## config.mk

```make
export PLATFORM = ihp-sg13g2
export DESIGN_NAME = e2_output_monitor
export DESIGN_NICKNAME = d
export VERILOG_FILES = /design/src/rtl/e2_mon_pkg.sv /design/src/rtl/e2_mon_hist_fifo.sv /design/src/rtl/e2_output_monitor.sv
export SDC_FILE = /design/constraint.sdc
export NUM_CORES = 1
export LEC_CHECK = 0
export ABC_AREA = 1
export BUFFER_PORTS_ARGS = -buffer_cell sg13g2_buf_2
export CAP_MARGIN = 0
export CORE_MARGIN = 25
export CORE_UTILIZATION = 61
export CTS_BUF_LIST = sg13g2_buf_4 sg13g2_buf_8
export DETAILED_ROUTE_END_ITERATION = 16
export PLACE_DENSITY = 0.95
export SLEW_MARGIN = 25
export SYNTH_ARGS = -nofsm -noshare
export SYNTH_HDL_FRONTEND = slang
export SYNTH_SLANG_ARGS = --single-unit
```

## constraint.sdc

```tcl
create_clock -name clk -period 4.3 [get_ports clk]
set_input_delay 0.215 -clock clk [delete_from_list [all_inputs] [get_ports clk]]
set_output_delay 0.215 -clock clk [all_outputs]
set_load 0.005 [all_outputs]
```

## src/rtl/e2_mon_pkg.sv

```systemverilog
`default_nettype none
// ============================================================================
// Package   : e2_mon_pkg
// Purpose   : Shared code constants, legal output masks and monitor FSM states
//             for the e2 output monitor.
// Revision  : 1.0 - initial release
// ============================================================================
package e2_mon_pkg;

  localparam logic [4:0] E2_DEST_NONE = 5'd0;
  localparam logic [4:0] E2_DEST_S2   = 5'd2;
  localparam logic [4:0] E2_DEST_S3   = 5'd3;
  localparam logic [4:0] E2_DEST_S4   = 5'd4;
  localparam logic [4:0] E2_DEST_S5   = 5'd5;
  localparam logic [4:0] E2_DEST_S7   = 5'd7;
  localparam logic [4:0] E2_DEST_S8   = 5'd8;
  localparam logic [4:0] E2_DEST_S9   = 5'd9;
  localparam logic [4:0] E2_DEST_S10  = 5'd10;
  localparam logic [4:0] E2_DEST_S11  = 5'd11;
  localparam logic [4:0] E2_DEST_S12  = 5'd12;
  localparam logic [4:0] E2_DEST_S13  = 5'd13;
  localparam logic [4:0] E2_DEST_S14  = 5'd14;
  localparam logic [4:0] E2_DEST_S15  = 5'd15;
  localparam logic [4:0] E2_DEST_S16  = 5'd16;
  localparam logic [4:0] E2_DEST_S17  = 5'd17;
  localparam logic [4:0] E2_DEST_S18  = 5'd18;

  // Bit n-1 of each mask is output yn.
  localparam logic [17:0] E2_MASK_S2  = 18'h00001;
  localparam logic [17:0] E2_MASK_S3  = 18'h00008;
  localparam logic [17:0] E2_MASK_S4  = 18'h20800;
  localparam logic [17:0] E2_MASK_S5  = 18'h00020;
  localparam logic [17:0] E2_MASK_S7  = 18'h04000;
  localparam logic [17:0] E2_MASK_S8  = 18'h01000;
  localparam logic [17:0] E2_MASK_S9  = 18'h00010;
  localparam logic [17:0] E2_MASK_S10 = 18'h00004;
  localparam logic [17:0] E2_MASK_S11 = 18'h00002;
  localparam logic [17:0] E2_MASK_S12 = 18'h08000;
  localparam logic [17:0] E2_MASK_S13 = 18'h00200;
  localparam logic [17:0] E2_MASK_S14 = 18'h00C01;
  localparam logic [17:0] E2_MASK_S15 = 18'h10080;
  localparam logic [17:0] E2_MASK_S16 = 18'h02000;
  localparam logic [17:0] E2_MASK_S17 = 18'h00D00;
  localparam logic [17:0] E2_MASK_S18 = 18'h000C0;

  typedef enum logic [1:0] {
    MON_OFF   = 2'd0,
    MON_TRACK = 2'd1,
    MON_ARMED = 2'd2
  } mon_state_t;

  // Exact-match decode; zero and every illegal vector both map to E2_DEST_NONE.
  function automatic logic [4:0] e2_decode(input logic [17:0] v);
    logic [4:0] r;
    case (v)
      E2_MASK_S2:  r = E2_DEST_S2;
      E2_MASK_S3:  r = E2_DEST_S3;
      E2_MASK_S4:  r = E2_DEST_S4;
      E2_MASK_S5:  r = E2_DEST_S5;
      E2_MASK_S7:  r = E2_DEST_S7;
      E2_MASK_S8:  r = E2_DEST_S8;
      E2_MASK_S9:  r = E2_DEST_S9;
      E2_MASK_S10: r = E2_DEST_S10;
      E2_MASK_S11: r = E2_DEST_S11;
      E2_MASK_S12: r = E2_DEST_S12;
      E2_MASK_S13: r = E2_DEST_S13;
      E2_MASK_S14: r = E2_DEST_S14;
      E2_MASK_S15: r = E2_DEST_S15;
      E2_MASK_S16: r = E2_DEST_S16;
      E2_MASK_S17: r = E2_DEST_S17;
      E2_MASK_S18: r = E2_DEST_S18;
      default:     r = E2_DEST_NONE;
    endcase
    return r;
  endfunction

endpackage
`default_nettype wire

```

## src/rtl/e2_mon_hist_fifo.sv

```systemverilog
`default_nettype none
// ============================================================================
// Module    : e2_mon_hist_fifo
// Purpose   : Circular history buffer with valid/ready read port; a push into
//             a full buffer overwrites the oldest entry.
// Revision  : 1.0 - initial release
// ============================================================================
module e2_mon_hist_fifo #(
  parameter int DEPTH = 8,
  parameter int WIDTH = 5
) (
  input  logic             clk,
  input  logic             rst,
  input  logic             i_clr,
  input  logic             i_push,
  input  logic [WIDTH-1:0] i_data,
  input  logic             i_ready,
  output logic             o_valid,
  output logic [WIDTH-1:0] o_data
);

  localparam int            C_AW   = (DEPTH > 1) ? $clog2(DEPTH) : 1;
  localparam logic [C_AW:0] C_FULL = DEPTH[C_AW:0];

  logic [WIDTH-1:0] r_mem [DEPTH];
  logic [C_AW-1:0]  r_wr;
  logic [C_AW-1:0]  r_rd;
  logic [C_AW:0]    r_cnt;
  logic             w_full;
  logic             w_pop;

  assign w_full  = (r_cnt == C_FULL);
  assign o_valid = (r_cnt != '0);
  assign w_pop   = o_valid && i_ready;
  assign o_data  = r_mem[r_rd];

  always_ff @(posedge clk) begin
    if (i_push && !i_clr) r_mem[r_wr] <= i_data;
  end

  // Read pointer also advances on a full push so the oldest entry is dropped.
  always_ff @(posedge clk or posedge rst) begin
    if (rst) begin
      r_wr  <= '0;
      r_rd  <= '0;
      r_cnt <= '0;
    end else if (i_clr) begin
      r_wr  <= '0;
      r_rd  <= '0;
      r_cnt <= '0;
    end else begin
      if (i_push) r_wr <= r_wr + 1'b1;
      if (w_pop || (i_push && w_full)) r_rd <= r_rd + 1'b1;
      if (i_push && !w_pop && !w_full) r_cnt <= r_cnt + 1'b1;
      else if (w_pop && !i_push)       r_cnt <= r_cnt - 1'b1;
    end
  end

endmodule
`default_nettype wire

```

## src/rtl/e2_output_monitor.sv

```systemverilog
`default_nettype none
// ============================================================================
// Module    : e2_output_monitor
// Purpose   : Passive decoder/checker of the e2 controller output vector.
//             Optional history FIFO enabled by macro E2MON_HIST_EN.
// Revision  : 1.0 - initial release
// ============================================================================
module e2_output_monitor
  import e2_mon_pkg::*;
#(
  parameter int CNT_W      = 16,
  parameter int HIST_DEPTH = 8
) (
  input  logic             clk,
  input  logic             rst,
  input  logic             en,
  input  logic             clr,
  input  logic [17:0]      y,
  output logic             dest_valid,
  output logic [4:0]       dest_code,
  output logic             illegal_err,
  output logic             alarm,
  output logic [CNT_W-1:0] move_cnt,
  output logic [CNT_W-1:0] alarm_cnt
`ifdef E2MON_HIST_EN
  ,
  output logic             hist_valid,
  input  logic             hist_ready,
  output logic [4:0]       hist_code
`endif
);

  mon_state_t       r_state;
  logic             r_dest_valid;
  logic [4:0]       r_dest_code;
  logic             r_illegal_err;
  logic             r_alarm;
  logic [CNT_W-1:0] r_move_cnt;
  logic [CNT_W-1:0] r_alarm_cnt;

  logic [4:0]       w_code;
  logic             w_legal;
  logic             w_zero;

  assign w_code  = e2_decode(y);
  assign w_legal = (w_code != E2_DEST_NONE);
  assign w_zero  = (y == '0);

  always_ff @(posedge clk or posedge rst) begin
    if (rst) begin
      r_state       <= MON_OFF;
      r_dest_valid  <= 1'b0;
      r_dest_code   <= '0;
      r_illegal_err <= 1'b0;
      r_alarm       <= 1'b0;
      r_move_cnt    <= '0;
      r_alarm_cnt   <= '0;
    end else begin
      r_dest_valid <= 1'b0;
      r_dest_code  <= '0;
      if (clr) begin
        r_illegal_err <= 1'b0;
        r_alarm       <= 1'b0;
        r_move_cnt    <= '0;
        r_alarm_cnt   <= '0;
        if (r_state != MON_OFF) r_state <= MON_TRACK;
      end else if (en) begin
        // OFF is left on the first enabled edge, which is decoded as TRACK.
        if (w_legal) begin
          r_dest_valid <= 1'b1;
          r_dest_code  <= w_code;
          if (r_move_cnt != {CNT_W{1'b1}}) r_move_cnt <= r_move_cnt + 1'b1;
          r_state <= (w_code == E2_DEST_S18) ? MON_ARMED : MON_TRACK;
        end else if (!w_zero) begin
          r_illegal_err <= 1'b1;
          r_state       <= MON_TRACK;
        end else begin
          if (r_state == MON_ARMED) begin
            r_alarm <= 1'b1;
            if (r_alarm_cnt != {CNT_W{1'b1}}) r_alarm_cnt <= r_alarm_cnt + 1'b1;
          end
          r_state <= MON_TRACK;
        end
      end
    end
  end

  assign dest_valid  = r_dest_valid;
  assign dest_code   = r_dest_code;
  assign illegal_err = r_illegal_err;
  assign alarm       = r_alarm;
  assign move_cnt    = r_move_cnt;
  assign alarm_cnt   = r_alarm_cnt;

`ifdef E2MON_HIST_EN
  e2_mon_hist_fifo #(
    .DEPTH (HIST_DEPTH),
    .WIDTH (5)
  ) u_hist (
    .clk     (clk),
    .rst     (rst),
    .i_clr   (clr),
    .i_push  (en && !clr && w_legal),
    .i_data  (w_code),
    .i_ready (hist_ready),
    .o_valid (hist_valid),
    .o_data  (hist_code)
  );
`endif

endmodule
`default_nettype wire

```

Word level (Yosys, flattened, before mapping)
Cells that the tools add are included.

storage, ports and cells
  input bits = 22
  register bits = 42
  word-level logic and storage cells = 77

cells by class
  eq/ne operators = 23
  reduce and logical (&&, ||, !) cells = 14
  add/subtract/negate cells = 2
  muxes and demuxes = 31

operator list
  operator                                                number
  2-to-1 mux 16 bit                                       10
  case mux 5 bit (16 select lines)                        1
  equality test 18 x 12 -> 1 bit (second input constant)  2
  adder 16 x 1 -> 16 bit (second input constant)          2
  inequality test 16 bit (second input constant)          2
  equality test 18 x 1 -> 1 bit (second input constant)   1
  equality test 18 x 10 -> 1 bit (second input constant)  1
  equality test 18 x 13 -> 1 bit (second input constant)  1
  equality test 18 x 14 -> 1 bit (second input constant)  1
  equality test 18 x 15 -> 1 bit (second input constant)  1
  equality test 18 x 16 -> 1 bit (second input constant)  1
  equality test 18 x 17 -> 1 bit (second input constant)  1
  equality test 18 bit (second input constant)            1
  equality test 18 x 2 -> 1 bit (second input constant)   1
  equality test 18 x 3 -> 1 bit (second input constant)   1
  equality test 18 x 4 -> 1 bit (second input constant)   1
  equality test 18 x 5 -> 1 bit (second input constant)   1
  equality test 18 x 6 -> 1 bit (second input constant)   1
  equality test 18 x 8 -> 1 bit (second input constant)   1
  zero test 18 bit                                        1
  2-to-1 mux 5 bit                                        3
  nonzero test 2 bit                                      7
  2-to-1 mux 1 bit                                        12
  2-to-1 mux 2 bit                                        5
  9 further kinds                                         11

Longest topological paths before layout
Gate-level depths: netlist (run 1).

  depth after elaboration = 7
  depth in mapped cells = 17
  mapped depth without buffers = 16

Worst setup path after synthesis (run 1)
Ideal clock, no wire load.

  path type = register to register
  start point = reg r_alarm_cnt[1] (netlist: alarm_cnt[1])
  end point = reg r_alarm_cnt[0] (netlist: alarm_cnt[0])
  stages on the path, launching flop included = 13
  library setup time = 0.125 ns
  slack = 2.724 ns
  arrival = 1.451 ns
  buffers on the path = 2
  required time = 4.175 ns
  path through = dfrbpq_1 > nand2_2 > nor3_2 > nand4_1 > nor3_2 > nand4_1 > nor3_2 > nand3_1 > buf_4 > buf_8 > nand2_2 > nand2_1 > a21oi_1

on the way
  cells in the longest elaborated chain, start to end = 3

ends and longest elaborated chain
  item                           RTL line                 text
  from (decl)                    e2_output_monitor.sv:39  logic [CNT_W-1:0] r_alarm_cnt;
  from (signal assigned)         e2_output_monitor.sv:80  if (r_alarm_cnt != {CNT_W{1'b1}}) r_alarm_cnt <= r_alarm_cnt + 1'b1;
  inequality test 16 bit         e2_output_monitor.sv:80
  nonzero test 2 bit (no line)   -
  AND reduction 5 bit (no line)  -

Every way passes these cells.
A chain may end at the register's enable or synchronous reset.

Final worst setup path (run 1)
  start point = reg r_alarm_cnt[0] (netlist: alarm_cnt[0])
  end point = reg r_alarm_cnt[2] (netlist: alarm_cnt[2])

on the way
  cells in the longest elaborated chain, start to end = 7
  elaborated cells on any way between the ends = 10
  classes of those cells = 1 x add/sub; 1 x eq/ne; 6 x mux; 2 x reduce/logical

ends and longest elaborated chain
  item                    RTL line                 text
  adder 16 x 1 -> 16 bit  e2_output_monitor.sv:80
  2-to-1 mux 16 bit       e2_output_monitor.sv:80
  2-to-1 mux 16 bit       e2_output_monitor.sv:78  if (r_state == MON_ARMED) begin
  2-to-1 mux 16 bit       e2_output_monitor.sv:74  end else if (!w_zero) begin
  2-to-1 mux 16 bit       e2_output_monitor.sv:69  if (w_legal) begin
  2-to-1 mux 16 bit       e2_output_monitor.sv:67  end else if (en) begin
  2-to-1 mux 16 bit       e2_output_monitor.sv:61  if (clr) begin

Parallel ways exist; a longest one is shown, timed or not. The select of a mux whose other input is x is not followed.

==> results.py, run 1 <==
metrics = {
    "timing": {
        "slew_violations": 0,
        "skew_ns": 0.00367,
        "fin_setup_tns_ns": 0,
        "worst_pin_slew_ns": 0.307,
        "max_slew_margin": 0.878,
        "drv_fanout": 0,
        "finalSetupViolCount": 0,
        "min_period_ns": 2.10,
        "finalHoldViolations": 0,
        "grt_setup_unrepaired": "no",
        "fin_crit_sh": 0.488,
        "fmax_mhz": 476,
    },
    "setup_path": {
        "regToRegStartpoint": "alarm_cnt[0]$_DFFE_PP0P_",
        "critPathArrivalTime_ns": 2.20,
        "endpoint_kind": "register",
        "crit_fanout": 8,
        "required_ns": 4.40,
        "r2r_slack_ns": 2.20,
        "r2r-end": "alarm_cnt[2]$_DFFE_PP0P_",
        "reg2reg_depth": 11,
        "path_class": "reg -> reg",
        "start_kind": "register",
    },
    "job": {
        "drv_cap": 0,
    },
    "worst_hold_path": {
        "min_from": "clr",
        "hp-class": "in -> reg",
        "min_path_cells": 2,
        "min_to": "illegal_err$_DFFE_PP0P_",
    },
    "logic_synthesis": {
        "synth.avg_cell_area_um2": 12.8,
        "synth_area_leaders": "dfrbpq_1, nand2_1, nor2_1, nand3_1, inv_1",
        "synth_area_mm2": 0.00483,
        "synth_fp_nets": 400,
        "synth_cells": 378,
        "yosysSeqAreaShare": 0.426,
        "ys.flop_type": "dfrbpq_1",
        "yosysTopAreaCellShare": 0.426,
        "synth_top_cell_by_area": "dfrbpq_1",
        "netlist_top_cells_count": "nand2_1, nor2_1, inv_1",
        "synth_warnings": 1,
        "ys_seq_elements": 42,
        "synthMostInstantiatedCell": "nand2_1",
        "ys_types": 30,
    },
    "layout": {
        "drive_above_1_share": 0.188,
        "antenna_cells": 0,
        "synthToLayoutAreaGrowth_pct": 14.9,
        "utilization": 0.723,
        "fin_nets": 480,
        "post_layout_nonfiller_instances": 462,
    },
    "pwr": {
        "total_power_mw": 0.727,
        "vdd_drop_max_mv": 1.35,
        "power_density_mw_per_mm2": 131,
        "leakage_nw": 157,
    },
    "floorplan": {
        "num_rows": 23,
        "core_mm2": 0.00768,
        "dieArea_mm2": 0.0193,
        "tap_cells": 0,
        "die_height_um": 139,
        "io_pins": 62,
        "die_w_um": 139,
        "initial_core_util": 0.629,
    },
    "drt": {
        "drc": 0,
        "dr.first_iter.drc_count": 262,
        "routed_via_density": 5.67,
        "routedWlPerCell_um": 21.4,
        "ant_nets": 0,
        "vias": 2618,
        "drtPass1Iterations": 4,
        "wirelength_um": 9890,
    },
    "placed_design": {
        "dp.cells": 447,
        "hpwl_um": 8150,
        "io_buffers": 61,
        "place.gp.congestion": 0.524,
    },
    "global_routing": {
        "track_usage": 0.0708,
        "grt_overflow_total": 0,
        "antenna_found_initial": 0,
        "grt_pass1_wl_um": 15800,
        "grt_pass1_vias": 2535,
        "grt_start_max_net_pins": 9,
    },
    "clock_network": {
        "cts_buffers": 9,
        "clk_latency_ns": 0.23,
        "ctsLongestPathBuffers": 2,
        "htreeDepth": 3,
        "path_clk_slew_ns": 0.04,
        "cts_tree": "done",
        "clockRootBuffer": "buf_4",
        "ctsResizeCount": 0,
        "cts_setup_buffers": 0,
        "clock_sinks": 42,
        "ctsHoldBuffers": 0,
    },
    "run_status": {
        "status": "finished clean",
    },
}
## layout by cell type, fill, tap and decap left out
cell type | Yosys | routed
o21ai_1 | 6 | 6
nor3_2 | 3 | 3
a21oi_1 | 11 | 11
inv_1 | 52 | 58
nand2_1 | 78 | 78
nor2b_1 | 15 | 15
and2_1 | 1 | 1
nor2_2 | 2 | 2
nand2b_1 | 4 | 4
nand4_1 | 11 | 11
nor4_1 | 4 | 4
nand3_1 | 40 | 40
nor4_2 | 1 | 1
nor2_1 | 53 | 53
xnor2_1 | 3 | 3
dfrbpq_1 | 42 | 42
xor2_1 | 1 | 1
buf_4 | 3 | 9
nor2b_2 | 3 | 3
buf_2 | 4 | 61
or3_1 | 1 | 1
nand2_2 | 6 | 6
and4_1 | 1 | 1
buf_1 | 2 | 19
inv_2 | 2 | 2
nor3_1 | 25 | 25
a22oi_1 | 1 | 1
and3_1 | 1 | 1
## cell type report
class / count / area [um2]
sequential: 42 / 2060
fill: 384 / 2120
timing repair buffer: 80 / 691
clock buffer: 9 / 131
multi-input combinational: 271 / 2340
clock inverter: 6 / 32.7
inverter: 54 / 298
## where the power goes
part / switching (mW) / internal, mW
sequential: 0.000189 / 0.526
combinational: 0.0223 / 0.0114
clock: 0.0858 / 0.0809
total: 0.108 / 0.618
## registers in the layout, summed over array words and instances (netlist names)
| signal | cells |
|---|---|
| alarm | 1 |
| alarm_cnt | 16 |
| illegal_err | 1 |
| r_state | 2 |
| move_cnt | 16 |
| dest_valid | 1 |
| dest_code | 5 |
## worst max-delay path, cell delays in order, from the launching register on
cell,delay [ns]
dfrbpq_1,0.21
nand2_2,0.08
nor3_2,0.10
nand4_1,0.21
nor3_2,0.21
nand4_1,0.27
nor3_2,0.16
nand3_1,0.30
buf_1,0.22
nand2_1,0.08
nand2_1,0.07
a21oi_1,0.07
## logic make-up (layout without fill, tap and decap cells)
family | count (synthesis) | after routing | synth area share
xor gates and xnor gates | 4 | 4 | 0.0120
and+or+nand+nor | 249 | 249 | 0.439
buffers and inverters | 65 | 149 | 0.0890
DFF | 42 | 42 | 0.426
AOI/OAI and AO/OA | 18 | 18 | 0.0342
## worst max-delay path by stage
stage                                          end                      from  cells past startpoint  slack (ns)
after floorplan           alarm_cnt[0]$_DFFE_PP0P_  alarm_cnt[1]$_DFFE_PP0P_                     12        2.72
after global placement    move_cnt[13]$_DFFE_PP0P_                     y[13]                     17        2.28
after detailed placement   move_cnt[6]$_DFFE_PP0P_                     y[12]                     17        2.17
after CTS                  move_cnt[6]$_DFFE_PP0P_   move_cnt[0]$_DFFE_PP0P_                     16        2.24
after global routing      alarm_cnt[3]$_DFFE_PP0P_  alarm_cnt[0]$_DFFE_PP0P_                     11        1.98
final                     alarm_cnt[2]$_DFFE_PP0P_  alarm_cnt[0]$_DFFE_PP0P_                     11        2.20
## per-stage QoR
stage	setup slack, ns	hold WS (ns)	instance area, um2
global route	1.98	0.154	5550
finish	2.20	0.160	5550
global placement	2.28	0.293	5390
floorplan	2.72	0.278	4830
CTS	2.24	0.161	5550
detailed placement	2.17	0.295	5390
## layer usage
metal	vias up	wire, um	track usage
Metal1	1409	-	-
Metal2	1124	5510	0.191
Metal3	85	3940	0.0991
Metal4	0	442	0.00399
Metal5	-	0	0
Power figures use the tool's default switching activity.
==> run 2, diff against run 1 <==
ABC_AREA = 0   (was 1)
CORE_UTILIZATION = 51   (was 61)
PLACE_DENSITY = 0.91   (was 0.95)
clock period = 1.85 ns   (was 4.3 ns; I/O delays follow)
==> run 2 against run 1 <==
  * Sequential cell count stayed put
  * Critical path type is now in -> reg
  * Final cell count fell by 18%
  * Clock power increased by 130%
  * Hold slack got worse by 0.050 ns
  * Largest cell class unchanged
  * Global-route usage down 0.62 points
  * Largest power group unchanged
  * Sequential share of layout area increased by 1.0 points
  * Power up 130%
  * Critical path depth shrank 2
  * Clock skew barely moved
  * Critical endpoint is now move_cnt[7]$_DFFE_PP0P_
  * Sequential power grew 130%
==> results.py, run 2 <==
metrics = {
    "timing": {
        "fin_setup_tns_ns": 0,
        "fin_crit_sh": 0.817,
        "min_period_ns": 1.51,
        "slew_violations": 0,
        "finalSetupViolCount": 0,
        "grt_setup_unrepaired": "no",
        "finalHoldViolations": 0,
        "max_slew_margin": 0.800,
        "fmax_mhz": 661,
        "worst_pin_slew_ns": 0.502,
        "skew_ns": 0.00405,
        "drv_fanout": 0,
    },
    "drt": {
        "drc": 0,
        "wirelength_um": 9850,
        "routedWlPerCell_um": 25.9,
        "dr.first_iter.drc_count": 223,
        "drtPass1Iterations": 4,
        "routed_via_density": 6.60,
        "vias": 2514,
        "ant_nets": 0,
    },
    "pwr": {
        "power_density_mw_per_mm2": 313,
        "total_power_mw": 1.69,
        "leakage_nw": 224,
        "vdd_drop_max_mv": 1.74,
    },
    "clock_network": {
        "htreeDepth": 3,
        "clk_latency_ns": 0.22,
        "cts_setup_buffers": 0,
        "clockRootBuffer": "buf_4",
        "cts_tree": "done",
        "path_clk_slew_ns": 0.04,
        "cts_buffers": 9,
        "ctsLongestPathBuffers": 2,
        "ctsHoldBuffers": 0,
        "clock_sinks": 42,
        "ctsResizeCount": 0,
    },
    "logic_synthesis": {
        "synth_area_mm2": 0.00461,
        "ys.flop_type": "dfrbpq_1",
        "synthMostInstantiatedCell": "dfrbpq_1",
        "yosysSeqAreaShare": 0.446,
        "ys_seq_elements": 42,
        "ys_types": 28,
        "synth_area_leaders": "dfrbpq_1, nor2_1, nand4_1, and4_1, xor2_1",
        "synth_top_cell_by_area": "dfrbpq_1",
        "synth_cells": 294,
        "synth_fp_nets": 316,
        "synth_warnings": 1,
        "synth.avg_cell_area_um2": 15.7,
        "netlist_top_cells_count": "dfrbpq_1, nor2_1, a21oi_1",
        "yosysTopAreaCellShare": 0.446,
    },
    "layout": {
        "fin_nets": 399,
        "post_layout_nonfiller_instances": 381,
        "mostFrequentLayoutCell": "buf_2",
        "final_cell_mix": "buf_2, dfrbpq_1, nor2_1",
        "drive_above_1_share": 0.197,
        "synthToLayoutAreaGrowth_pct": 17.2,
        "antenna_cells": 0,
    },
    "setup_path": {
        "path_class": "in -> reg",
        "r2r-end": "move_cnt[2]$_DFFE_PP0P_",
        "required_ns": 1.94,
        "endpoint_kind": "register",
        "regToRegStartpoint": "move_cnt[0]$_DFFE_PP0P_",
        "start_kind": "input port",
        "r2r_slack_ns": 0.35,
        "critPathArrivalTime_ns": 1.61,
        "crit_fanout": 8,
        "reg2reg_depth": 7,
    },
    "global_routing": {
        "grt_pass1_wl_um": 15800,
        "grt_pass1_vias": 2407,
        "antenna_found_initial": 0,
        "track_usage": 0.0646,
        "grt_start_max_net_pins": 9,
        "grt_overflow_total": 0,
    },
    "floorplan": {
        "die_w_um": 145,
        "die_height_um": 145,
        "num_rows": 24,
        "tap_cells": 0,
        "initial_core_util": 0.538,
        "io_pins": 62,
        "dieArea_mm2": 0.0211,
        "core_mm2": 0.00858,
    },
    "worst_hold_path": {
        "min_to": "move_cnt[13]$_DFFE_PP0P_",
        "hp-class": "in -> reg",
        "min_path_cells": 3,
        "min_from": "en",
    },
    "placed_design": {
        "hpwl_um": 8000,
        "place.gp.congestion": 0.523,
        "dp.cells": 366,
        "io_buffers": 61,
    },
    "run_status": {
        "status": "finished clean",
    },
    "job": {
        "drv_cap": 0,
    },
}
## run 2: cell count changes after synthesis, moves of 12 or more
cell,change
and4_1,+12
nor2_1,-22
nand3_1,-27
nand2_1,-63
xor2_1,+12
inv_1,-39
nor3_1,-15
## run 2: power breakdown
part | internal, mW | total, mW | switching [mW]
clock | 0.188 | 0.385 | 0.196
combinational | 0.0284 | 0.0860 | 0.0575
sequential | 1.22 | 1.22 | 0.000765
total | 1.44 | 1.69 | 0.255
## run 2: cells by family after synthesis
group | after synthesis | synth area share
flip-flops | 42 | 0.446
buffers and inverters | 23 | 0.0319
AO/OA/AOI/OAI | 36 | 0.0727
XOR/XNOR | 19 | 0.0598
multiplexers | 6 | 0.0236
AND/OR/NAND/NOR | 168 | 0.366
## run 2: per-stage QoR
step | util | worst slack (ns) | hold slack, ns | cell area [um2]
after floorplan | - | 0.403 | 0.248 | 4610
after global placement | 0.611 | 0.214 | 0.282 | 5240
after detailed placement | 0.611 | 0.118 | 0.295 | 5240
after CTS | 0.630 | 0.359 | 0.0936 | 5410
after global routing | 0.630 | 0.197 | 0.0949 | 5410
final | 0.630 | 0.338 | 0.110 | 5410
## run 2: layer usage
layer / wire [um] / part of all wire / vias to the layer above / global-route usage
Metal5: 5 / 0.00051 / - / 0
Metal4: 488 / 0.050 / 4 / 0.000852
Metal3: 4030 / 0.41 / 97 / 0.0895
Metal2: 5320 / 0.54 / 1145 / 0.179
Metal1: - / - / 1268 / -
## run 2: area by class of cell
cell class | instances | area [um2]
repair buffers | 82 | 706
clock inverters | 6 | 32.7
inverters | 13 | 70.8
multi-input cells | 229 | 2410
clock buffers | 9 | 131
fillers | 441 | 3170
flip-flops and latches | 42 | 2060
## run 2: worst max-delay path by stage
stage | startpoint | slack, ns | cells after the start | endpoint
2_1_floorplan | y[3] | 0.40 | 9 | move_cnt[2]$_DFFE_PP0P_
3_3_place_gp | y[3] | 0.21 | 8 | move_cnt[5]$_DFFE_PP0P_
3_5_place_dp | y[3] | 0.12 | 9 | move_cnt[7]$_DFFE_PP0P_
4_1_cts | y[3] | 0.36 | 9 | move_cnt[7]$_DFFE_PP0P_
5_1_grt | move_cnt[0]$_DFFE_PP0P_ | 0.20 | 7 | move_cnt[2]$_DFFE_PP0P_
6_report | y[3] | 0.34 | 9 | move_cnt[7]$_DFFE_PP0P_
## run 2: worst max-delay path, stage by stage
cell     delay, ns
buf_2         0.10
nor4_2        0.09
and4_1        0.11
a22oi_1       0.11
nand4_1       0.19
nor4_1        0.47
buf_1         0.25
o21ai_1       0.11
a21oi_1       0.08
==> run 3, diff against run 2 <==
clock period = 1.2 ns   (was 1.85 ns; I/O delays follow)
==> run 3 against run 2 <==
  * The flow now finishes with violations (negative setup slack)
  * Sequential power rose by 54%
  * Sequential share of layout area decreased by 8.2 points
  * Non-clock buffer count increased by 122
  * Sequential cell count unchanged
  * Core utilization up 18 points
  * Power rose by 62%
  * Clock skew is 0.0084 ns higher
  * Critical path type unchanged
  * Highest routed layer unchanged
==> results.py, run 3 (same netlist as run 2, synthesis figures left out) <==
metrics = {
    "run_status": {
        "status": "finished, violations left",
        "violations": "negative setup slack",
    },
    "setup_path": {
        "crit_fanout": 5,
        "endpoint_kind": "register",
        "path_class": "in -> reg",
        "cpMaxStageDelayCell": "nor4_2",
        "start_kind": "input port",
        "critPathMaxStageDelay_ns": 0.21,
        "cpMostUsedCell": "nor4_2",
        "critical_path.top_delay_family": "simple AND/OR/NAND/NOR gates",
        "path_buf_inv": 2,
        "required_ns": 1.32,
        "path_cells": "buf_2, nor4_2, nand4_1, buf_1, nor4_2, or2_1, or4_1, and4_1, mux2_1",
        "critPathArrivalTime_ns": 1.46,
    },
    "global_routing": {
        "grt_start_max_net_pins": 9,
        "antenna_found_initial": 0,
        "grt_pass1_wl_um": 18400,
        "grt_pass1_vias": 2789,
        "track_usage": 0.0755,
        "grt_overflow_total": 0,
    },
    "layout": {
        "fill_cells": 293,
        "drive_above_1_share": 0.268,
        "fin_nets": 521,
        "final_cell_mix": "buf_1, buf_2, dfrbpq_1",
        "design_area_mm2": 0.00691,
        "post_layout_nonfiller_instances": 504,
        "synthToLayoutAreaGrowth_pct": 49.7,
        "mostFrequentLayoutCell": "buf_1",
        "antenna_cells": 0,
    },
    "floorplan": {
        "core_mm2": 0.00858,
        "die_w_um": 145,
        "die_height_um": 145,
        "dieArea_mm2": 0.0211,
        "num_rows": 24,
        "tap_cells": 0,
        "io_pins": 62,
        "initial_core_util": 0.538,
    },
    "clock_network": {
        "ctsHoldBuffers": 0,
        "path_clk_slew_ns": 0.05,
        "clock_sinks": 42,
        "cts_buffers": 9,
        "htreeDepth": 3,
        "ctsLongestPathBuffers": 2,
        "clockRootBuffer": "buf_4",
        "clk_latency_ns": 0.24,
        "cts_tree": "done",
    },
    "pwr": {
        "total_power_mw": 2.74,
        "power_density_mw_per_mm2": 396,
        "vdd_drop_max_mv": 5.92,
        "leakage_nw": 168,
    },
    "timing": {
        "drv_fanout": 0,
        "finalSetupViolCount": 34,
        "skew_ns": 0.0125,
        "min_period_ns": 1.35,
        "fin_setup_tns_ns": -2.93,
        "slew_violations": 0,
        "fmax_mhz": 743,
        "finalHoldViolations": 0,
        "setup_ws_ns": -0.146,
        "grt_setup_unrepaired": "yes",
        "worst_pin_slew_ns": 0.242,
        "max_slew_margin": 0.904,
        "fin_hold_ws_ns": 0.107,
        "fin_crit_sh": 1.12,
    },
    "drt": {
        "routed_via_density": 6.68,
        "drtPass1Iterations": 4,
        "dr.first_iter.drc_count": 420,
        "drc": 0,
        "wirelength_um": 14500,
        "route.metal4.wl_um": 1850,
        "ant_nets": 0,
        "vias": 3365,
        "metal3_length_um": 5220,
        "wl_metal2_um": 7370,
        "routedWlPerCell_um": 28.7,
    },
    "placed_design": {
        "hpwl_um": 9390,
        "io_buffers": 61,
        "dpl_cell_area_mm2": 0.00604,
        "place.gp.congestion": 0.524,
        "dp.cells": 459,
    },
    "worst_hold_path": {
        "hp-class": "in -> reg",
    },
    "job": {
        "drv_cap": 0,
    },
}
[run 3: cell types whose count changed in the layout (fill, tap and decap cells not counted), moves of 6 or more]
cell     before  now
buf_1        21  113
nor4_2        4   11
a21oi_2       0    6
buf_2        61   68
nor4_1       13    6
a21oi_1      20   14
buf_8         0   14
[run 3: final timing paths]
check,slack [ns],end,cells past startpoint,startpoint
worst min register to register,0.32,illegal_err$_DFFE_PP0P_,2,illegal_err$_DFFE_PP0P_
worst min-delay path,0.11,move_cnt[3]$_DFFE_PP0P_,3,clr
min in group asynchronous,0.20,alarm_cnt[7]$_DFFE_PP0P_,2,rst
worst max-delay path,-0.15,move_cnt[1]$_DFFE_PP0P_,9,y[1]
max in group asynchronous,0.68,move_cnt[11]$_DFFE_PP0P_,4,rst
worst max register to register,-0.12,alarm_cnt[14]$_DFFE_PP0P_,7,alarm_cnt[2]$_DFFE_PP0P_
[run 3: timing repair]
action / 4_1_cts / 5_1_grt
endpoints found under the setup margin: 32 / 33
resized for setup: 17 / 44
setup buffers: 9 / 22
pin swaps: 26 / 30
[run 3: layout make-up]
class | count | area [um2] | area share
Inverter | 13 | 72.6 | 0.0105
Timing Repair Buffer | 204 | 2020 | 0.293
Multi-Input combinational cell | 229 | 2590 | 0.374
Sequential cell | 42 | 2060 | 0.298
Clock inverter | 7 | 38.1 | 0.00551
Clock buffer | 9 | 131 | 0.0189
[run 3: power breakdown]
group	internal, mW	switching [mW]
sequential	1.88	0.000966
combinational	0.104	0.114
clock	0.293	0.343
[run 3: per-layer routing]
metal / track usage / share of wire
Metal3: 0.0981 / 0.36
Metal2: 0.216 / 0.51
Metal4: 0.00170 / 0.13
Metal5: 0 / 0.0024
[run 3: per-stage QoR]
stage / setup slack (ns) / util
after global routing: -0.217 / 0.805
after CTS: -0.0257 / 0.754
after floorplan: -0.144 / -
after detailed placement: -0.381 / 0.704
final: -0.146 / 0.805
after global placement: -0.316 / 0.704
[run 3: worst register-to-register path, stage by stage, from the launching register on]
cell and delay (ns):
dfrbpq_1 0.19, nand3_1 0.11, or4_1 0.27, nor4_2 0.14
nor2b_2 0.18, nand3_1 0.12, xor2_1 0.12, nor2_1 0.05
